**src/rtl/sm_seq_mul.sv**
```systemverilog
// Sequential sign-magnitude multiplier: shift-add over the magnitudes, one multiplier bit per clock.
// Optional macro SM_SEQ_MUL_EARLY_TERM_EN ends RUN as soon as the remaining multiplier bits are all zero.
module sm_seq_mul #(
    parameter int WIDTH = 4,
    parameter int CNT_W = $clog2(WIDTH)
) (
    input  logic                   clk,
    input  logic                   rst,
    input  logic                   start,
    input  logic [WIDTH-1:0]       a,
    input  logic [WIDTH-1:0]       b,
    output logic                   busy,
    output logic                   done,
    output logic [2*(WIDTH-1):0]   product,
    output logic                   zeroFlag
);

    localparam int M = WIDTH - 1;

    localparam logic [0:0] S_IDLE = 1'b0;
    localparam logic [0:0] S_RUN  = 1'b1;

    localparam logic [CNT_W-1:0] LAST_CNT = CNT_W'(M - 1);

    // Handshake: start is sampled only at an edge where busy=0; done pulses for
    // exactly one cycle, coinciding with the product/zeroFlag update.
    logic [0:0]        state_q,   state_d;
    logic [M-1:0]      mcand_q,   mcand_d;
    logic [M-1:0]      mplier_q,  mplier_d;
    logic [2*M-1:0]    acc_q,     acc_d;
    logic [CNT_W-1:0]  cnt_q,     cnt_d;
    logic              sign_q,    sign_d;
    logic [2*M:0]      product_q, product_d;
    logic              zero_q,    zero_d;
    logic              done_q,    done_d;

    logic [2*M-1:0]    mcand_ext;
    logic [2*M-1:0]    addend;
    logic [2*M-1:0]    acc_next;
    logic [M-1:0]      mplier_sh;
    logic              last_step;

    assign mcand_ext = {{M{1'b0}}, mcand_q};
    assign addend    = mcand_ext << cnt_q;
    assign acc_next  = mplier_q[0] ? (acc_q + addend) : acc_q;
    assign mplier_sh = mplier_q >> 1;

`ifdef SM_SEQ_MUL_EARLY_TERM_EN
    assign last_step = (cnt_q == LAST_CNT) || (mplier_sh == '0);
`else
    assign last_step = (cnt_q == LAST_CNT);
`endif

    always_comb begin
        state_d   = state_q;
        mcand_d   = mcand_q;
        mplier_d  = mplier_q;
        acc_d     = acc_q;
        cnt_d     = cnt_q;
        sign_d    = sign_q;
        product_d = product_q;
        zero_d    = zero_q;
        done_d    = 1'b0;
        case (state_q)
            S_IDLE: begin
                if (start) begin
                    mcand_d  = a[M-1:0];
                    mplier_d = b[M-1:0];
                    sign_d   = a[WIDTH-1] ^ b[WIDTH-1];
                    acc_d    = '0;
                    cnt_d    = '0;
                    state_d  = S_RUN;
                end
            end
            S_RUN: begin
                acc_d    = acc_next;
                mplier_d = mplier_sh;
                cnt_d    = cnt_q + CNT_W'(1);
                if (last_step) begin
                    // Sign is dropped on a zero magnitude so -0 never leaves the block.
                    product_d = {sign_q & (acc_next != '0), acc_next};
                    zero_d    = (acc_next == '0);
                    done_d    = 1'b1;
                    state_d   = S_IDLE;
                end
            end
            default: state_d = S_IDLE;
        endcase
    end

    always_ff @(posedge clk) begin
        if (rst) begin
            state_q   <= S_IDLE;
            mcand_q   <= '0;
            mplier_q  <= '0;
            acc_q     <= '0;
            cnt_q     <= '0;
            sign_q    <= 1'b0;
            product_q <= '0;
            zero_q    <= 1'b0;
            done_q    <= 1'b0;
        end else begin
            state_q   <= state_d;
            mcand_q   <= mcand_d;
            mplier_q  <= mplier_d;
            acc_q     <= acc_d;
            cnt_q     <= cnt_d;
            sign_q    <= sign_d;
            product_q <= product_d;
            zero_q    <= zero_d;
            done_q    <= done_d;
        end
    end

    assign busy     = (state_q == S_RUN);
    assign done     = done_q;
    assign product  = product_q;
    assign zeroFlag = zero_q;

endmodule

```
**config.mk**
```make
export PLATFORM = ihp-sg13g2
export DESIGN_NAME = sm_seq_mul
export DESIGN_NICKNAME = d
export VERILOG_FILES = /design/src/rtl/sm_seq_mul.sv
export SDC_FILE = /design/constraint.sdc
export NUM_CORES = 1
export LEC_CHECK = 0
export ABC_CLOCK_PERIOD_IN_PS = 4300
export BUFFER_PORTS_ARGS = -buffer_cell sg13g2_buf_2
export CORE_AREA = 17 17 107 110
export CTS_CLUSTER_SIZE = 8
export DETAILED_ROUTE_END_ITERATION = 7
export DIE_AREA = 0 0 124 127
export GPL_ROUTABILITY_DRIVEN = 0
export GPL_TIMING_DRIVEN = 0
export SYNTH_ARGS = -nofsm -noshare
export SYNTH_HDL_FRONTEND = slang
export SYNTH_SLANG_ARGS = --single-unit
```
**constraint.sdc**
```tcl
create_clock -name clk -period 4.3 [get_ports clk]
set_clock_uncertainty 0.2 [all_clocks]
set_input_delay 1.29 -clock clk [delete_from_list [all_inputs] [get_ports clk]]
set_output_delay 1.29 -clock clk [all_outputs]
set_load 0.05 [all_outputs]
```
-- After elaboration in Yosys (flattened, before gate mapping)
Index checks and enable logic that the tools add are counted.
- flip-flop bits (word level): 25
- output and inout port bits: 10
- logic and storage cells: 33
- add/subtract/negate cells: 2
- equality and inequality tests: 2
- shift operators: 1
- muxes and demuxes: 11
- bitwise operators: 3
- reduce and logical (&&, ||, !) cells: 5
- operators by type and width (kind ; number):
    $mux 6 ; 2
    $pmux 6 s2 ; 1
    $add 6x6->6 ; 1
    $logic_not 6->1 ; 1
    $pmux 3 s2 ; 1
    $reduce_bool 6->1 ; 1
    $shl 3x2->6 ; 1
    $pmux 2 s2 ; 1
    $reduce_and 2->1 ; 2
    $mux 1 ; 3
    $mux 3 ; 1
    $add 2x1->2 const B ; 1
    $eq 2x2->1 const B ; 1
    $mux 2 ; 1
    $ne 2x2->1 const B ; 1
    $pmux 1 s2 ; 1
    $reduce_or 2->1 ; 1
    $and 1x1->1 ; 1
    $not 1->1 ; 1
    $xor 1x1->1 ; 1

-- Depth between registers and ports, before layout
- depth after elaboration: 5
- gate-level depth with buffers: 10
- depth with buffers taken out: 8

-- Least setup slack after synthesis
Ideal clock, no wire load.
- path type: input port to flip-flop
- start point: input rst
- end point: register zero_q, in the netlist zeroFlag
- arrival time: 1.808 ns
- setup slack: 2.175 ns
- stages on the path: 4
- path buffers: 1
- path through: buf_1 > a21oi_1 > and2_1 > a21o_1
- RTL lines (item ; RTL line ; RTL):
    start, declared ; 8 ; input logic rst,
    end signal, assigned ; 110 ; zero_q <= zero_d;
    end, declared ; 34 ; logic zero_q, zero_d;

-- Final worst setup path
- start point: register cnt_q[1]
- end point: register zero_q, in the netlist zeroFlag
- word-level cells in the longest chain between the ends: 4
- RTL lines (item ; RTL line ; RTL):
    start, declared ; 31 ; logic [CNT_W-1:0] cnt_q, cnt_d;
    start signal, assigned ; 107 ; cnt_q <= cnt_d;
    $shl 3x2->6 ; 44 ; assign addend = mcand_ext << cnt_q;
    $add 6x6->6 ; 45 ; assign acc_next = mplier_q[0] ? (acc_q + addend) : acc_q;
    $mux 6 ; 45 ;
    $logic_not 6->1 ; 82 ; zero_d = (acc_next == '0);
Parallel ways exist; a longest one is shown, timed or not.
A chain may end at the register's enable or synchronous reset.

==> out/qor.csv <==
stage,metric,value,unit
setup_path,crit_buf_inv,4,
placed_design,dp_slack,1920,ps
global_route,metal2_usage,0.151,
logic_synthesis,synthFlopType,dfrbpq_1,
sta,fin_tns_setup,0,ps
logic_synthesis,syn_avg_cell_area,15.0,sq um
drt,drc_errors,0,
setup_path,critPathRequiredTime,4180,ps
setup_path,cpPeakStageDelay,230,ps
placed_design,port_buffers,19,
placed_design,placed_cell_area,3530,sq um
sta,maxSlewHeadroom,0.901,
global_route,grt_overflow,0,
finish,n_antenna_cell,0,
drt,detail-route-antenna-nets,0,
die,start_util,0.384,
hold_path,hold_class,reg -> reg,
status,status,finished clean,
setup_path,end_kind,register,
cts,cts_resized,0,
run,maxCapViolCount,0,
cts,cts_tree,done,
logic_synthesis,yosysSeqAreaShare,0.394,
power,vdd_drop_max,1.72,mV
logic_synthesis,synth_top_area_cell,dfrbpq_1,
logic_synthesis,synth.area.mux_share,0.0245,
drt,first_pass_iters,4,
finish,synthToLayoutAreaGrowth,16.6,%
global_route,top_usage_layer,Metal2,
power,power_density,129,nW/um^2
logic_synthesis,yosys_warnings,1,
logic_synthesis,netlist_area,3110,sq um
cts,cts_sinks,25,
cts,numCtsBuffers,5,
global_route,grt_pass1_wl,9.76,mm
sta,worst_pin_slew,248,ps
logic_synthesis,netlist.area_leader.share,0.394,
sta,drv_slew,0,
drt,viasPerCell,5.85,
logic_synthesis,synth_area_leaders,"dfrbpq_1 (39%), a21oi_1 (5.5%), nand2_1 (5.4%)",
setup_path,crit_family,simple AND/OR/NAND/NOR gates,
logic_synthesis,synth_compound_area_frac,0.155,
die,n_tap_cell,0,
die,core-area,8100,sq um
placed_design,placed_cells,261,
cts,htreeDepth,2,
sta,hold_viol,0,
setup_path,r2r_setup_slack,1960,ps
setup_path,slowest_stage,dfrbpq_1,
finish,final_cell_mix,"dfrbpq_1 (25), tiehi (25), nand2_1 (23)",
global_route,grt_antenna_before_repair,0,
sta,setup_viol,0,
placed_design,hpwl,4.72,mm
setup_path,cp_max_fo,8,
finish,fin_area,3620,sq um
sta,layout_min_cycle_time,2340,ps
drt,drtIter0Drc,100,
setup_path,crit_path_frequent_cell,buf_1,
logic_synthesis,ys_ff_latch,25,
sta,fin_ws,1960,ps
die,io_pins,21,
drt,post_drt_wl_per_cell,21.4,um
sta,fmax,427,MHz
setup_path,cp_cell_sequence,buf_16 -> buf_1 -> mux2_1 -> a22oi_1 -> buf_4 -> buf_1 -> nand4_1 -> a221oi_1 -> or3_1 -> nand3_1 -> nor4_2 -> a21o_1,
logic_synthesis,synth_comb_area_leader,simple AND/OR/NAND/NOR gates,
die,rows,24,
global_route,track_usage,0.0547,
finish,drive_gt1_frac,0.160,
setup_path,critical_path_class,reg -> reg,
logic_synthesis,synthesis.instances,207,
sta,period_share,0.544,
cts,cts_root_buf,buf_4,
logic_synthesis,synth-xor-area-share,0.0280,
die,die_area,15700,sq um
cts,cts_max_path_buffers,2,
finish,finalNonFillerCells,269,
global_route,grtUsagemetal4,0.000937,
setup_path,cp.arrival,2220,ps
die,die_w,124,um
finish,finalNetCount,279,
sta,drv_fanout,0,
drt,routed_wirelength,5.76,mm
global_route,grt_pass1_vias,1630,
die,die_y,127,um
drt,vias,1574,
logic_synthesis,synthDistinctLibCells,36,
power,leakage,290,nW
cts,cts_hold_buf,0,
cts,path_clk_slew,50,ps
cts,cts_setup_buffers,0,
logic_synthesis,yosys.area_share.simple,0.303,
cts,clk_latency,190,ps
global_route,grt_max_degree,9,
setup_path,cp-start-kind,register,
global_route,grt_util_metal3,0.0781,
sta,grt_setup_unrepaired,false,
==> path summary, 6_finish.rpt <==
check | to | start | depth (start not counted)
max | zeroFlag$_SDFFE_PP0P_ | cnt_q[1]$_SDFFE_PP0P_ | 12
min reg2reg | product[0]$_SDFFE_PP0P_ | product[0]$_SDFFE_PP0P_ | 2
max reg2reg | zeroFlag$_SDFFE_PP0P_ | cnt_q[1]$_SDFFE_PP0P_ | 12
min | product[0]$_SDFFE_PP0P_ | product[0]$_SDFFE_PP0P_ | 2
==> power by group <==
group	internal (W)	total [W]	switching, W
combinational	0.0000204	0.0000465	0.0000261
sequential	0.000320	0.000323	0.00000331
clock	0.0000451	0.0000966	0.0000513
total	0.000386	0.000466	0.0000807
==> area by class of cell <==
cell class | count | area [sq um]
plain buffers | 13 | 227
clock buffers | 5 | 72.6
clock inverters | 3 | 16.3
fillers | 521 | 4480
inverters | 11 | 61.7
multi-input cells | 157 | 1590
flip-flops and latches | 25 | 1220
tie cells | 25 | 181
repair buffers | 30 | 252
==> kinds of logic (layout without fill, tap and decap cells) <==
family,after synthesis,after routing
AOI/OAI and AO/OA,47,47
xor gates and xnor gates,6,6
buffers and inverters,24,62
DFF,25,25
muxes,4,4
other,1,25
and+or+nand+nor,100,100
==> layer usage <==
| layer | wire length, um | vias to the layer above |
|---|---|---|
| Metal1 | - | 835 |
| Metal2 | 3330 | 713 |
| Metal3 | 2290 | 26 |
| Metal4 | 144 | 0 |
| Metal5 | 0 | - |
==> cell usage after synthesis (6+ instances only) <==
cell type  instances
nor2b_1            9
inv_1             10
dfrbpq_1          25
nand2_1           23
nor2_1            14
nand3_1            6
a22oi_1            6
o21ai_1           11
a21oi_1           19
a21o_1             8
nor3_1            12
nand3b_1           8
==> sequential cells by signal, indices dropped and copies added, names as in the netlist <==
| name | flops |
|---|---|
| product | 7 |
| acc_q | 6 |
| mcand_q | 3 |
| mplier_q | 3 |
| cnt_q | 2 |
| busy | 1 |
| done | 1 |
| sign_q | 1 |
| zeroFlag | 1 |
==> per-stage QoR <==
step / power (W) / hold slack [ps] / utilization
after floorplan: 0.000360 / 71.1 / -
after global placement: 0.000371 / 78.6 / 0.426
after detailed placement: 0.000374 / 84.0 / 0.436
after CTS: 0.000470 / 99.1 / 0.447
after global routing: 0.000486 / 124 / 0.447
final: 0.000466 / 97.5 / 0.447
==> worst min-delay path, stage by stage (launching register included) <==
cell      delay (ps)
dfrbpq_1         190
nand2_1           40
o21ai_1           40
No activity file was read; power rests on OpenSTA's default activity.
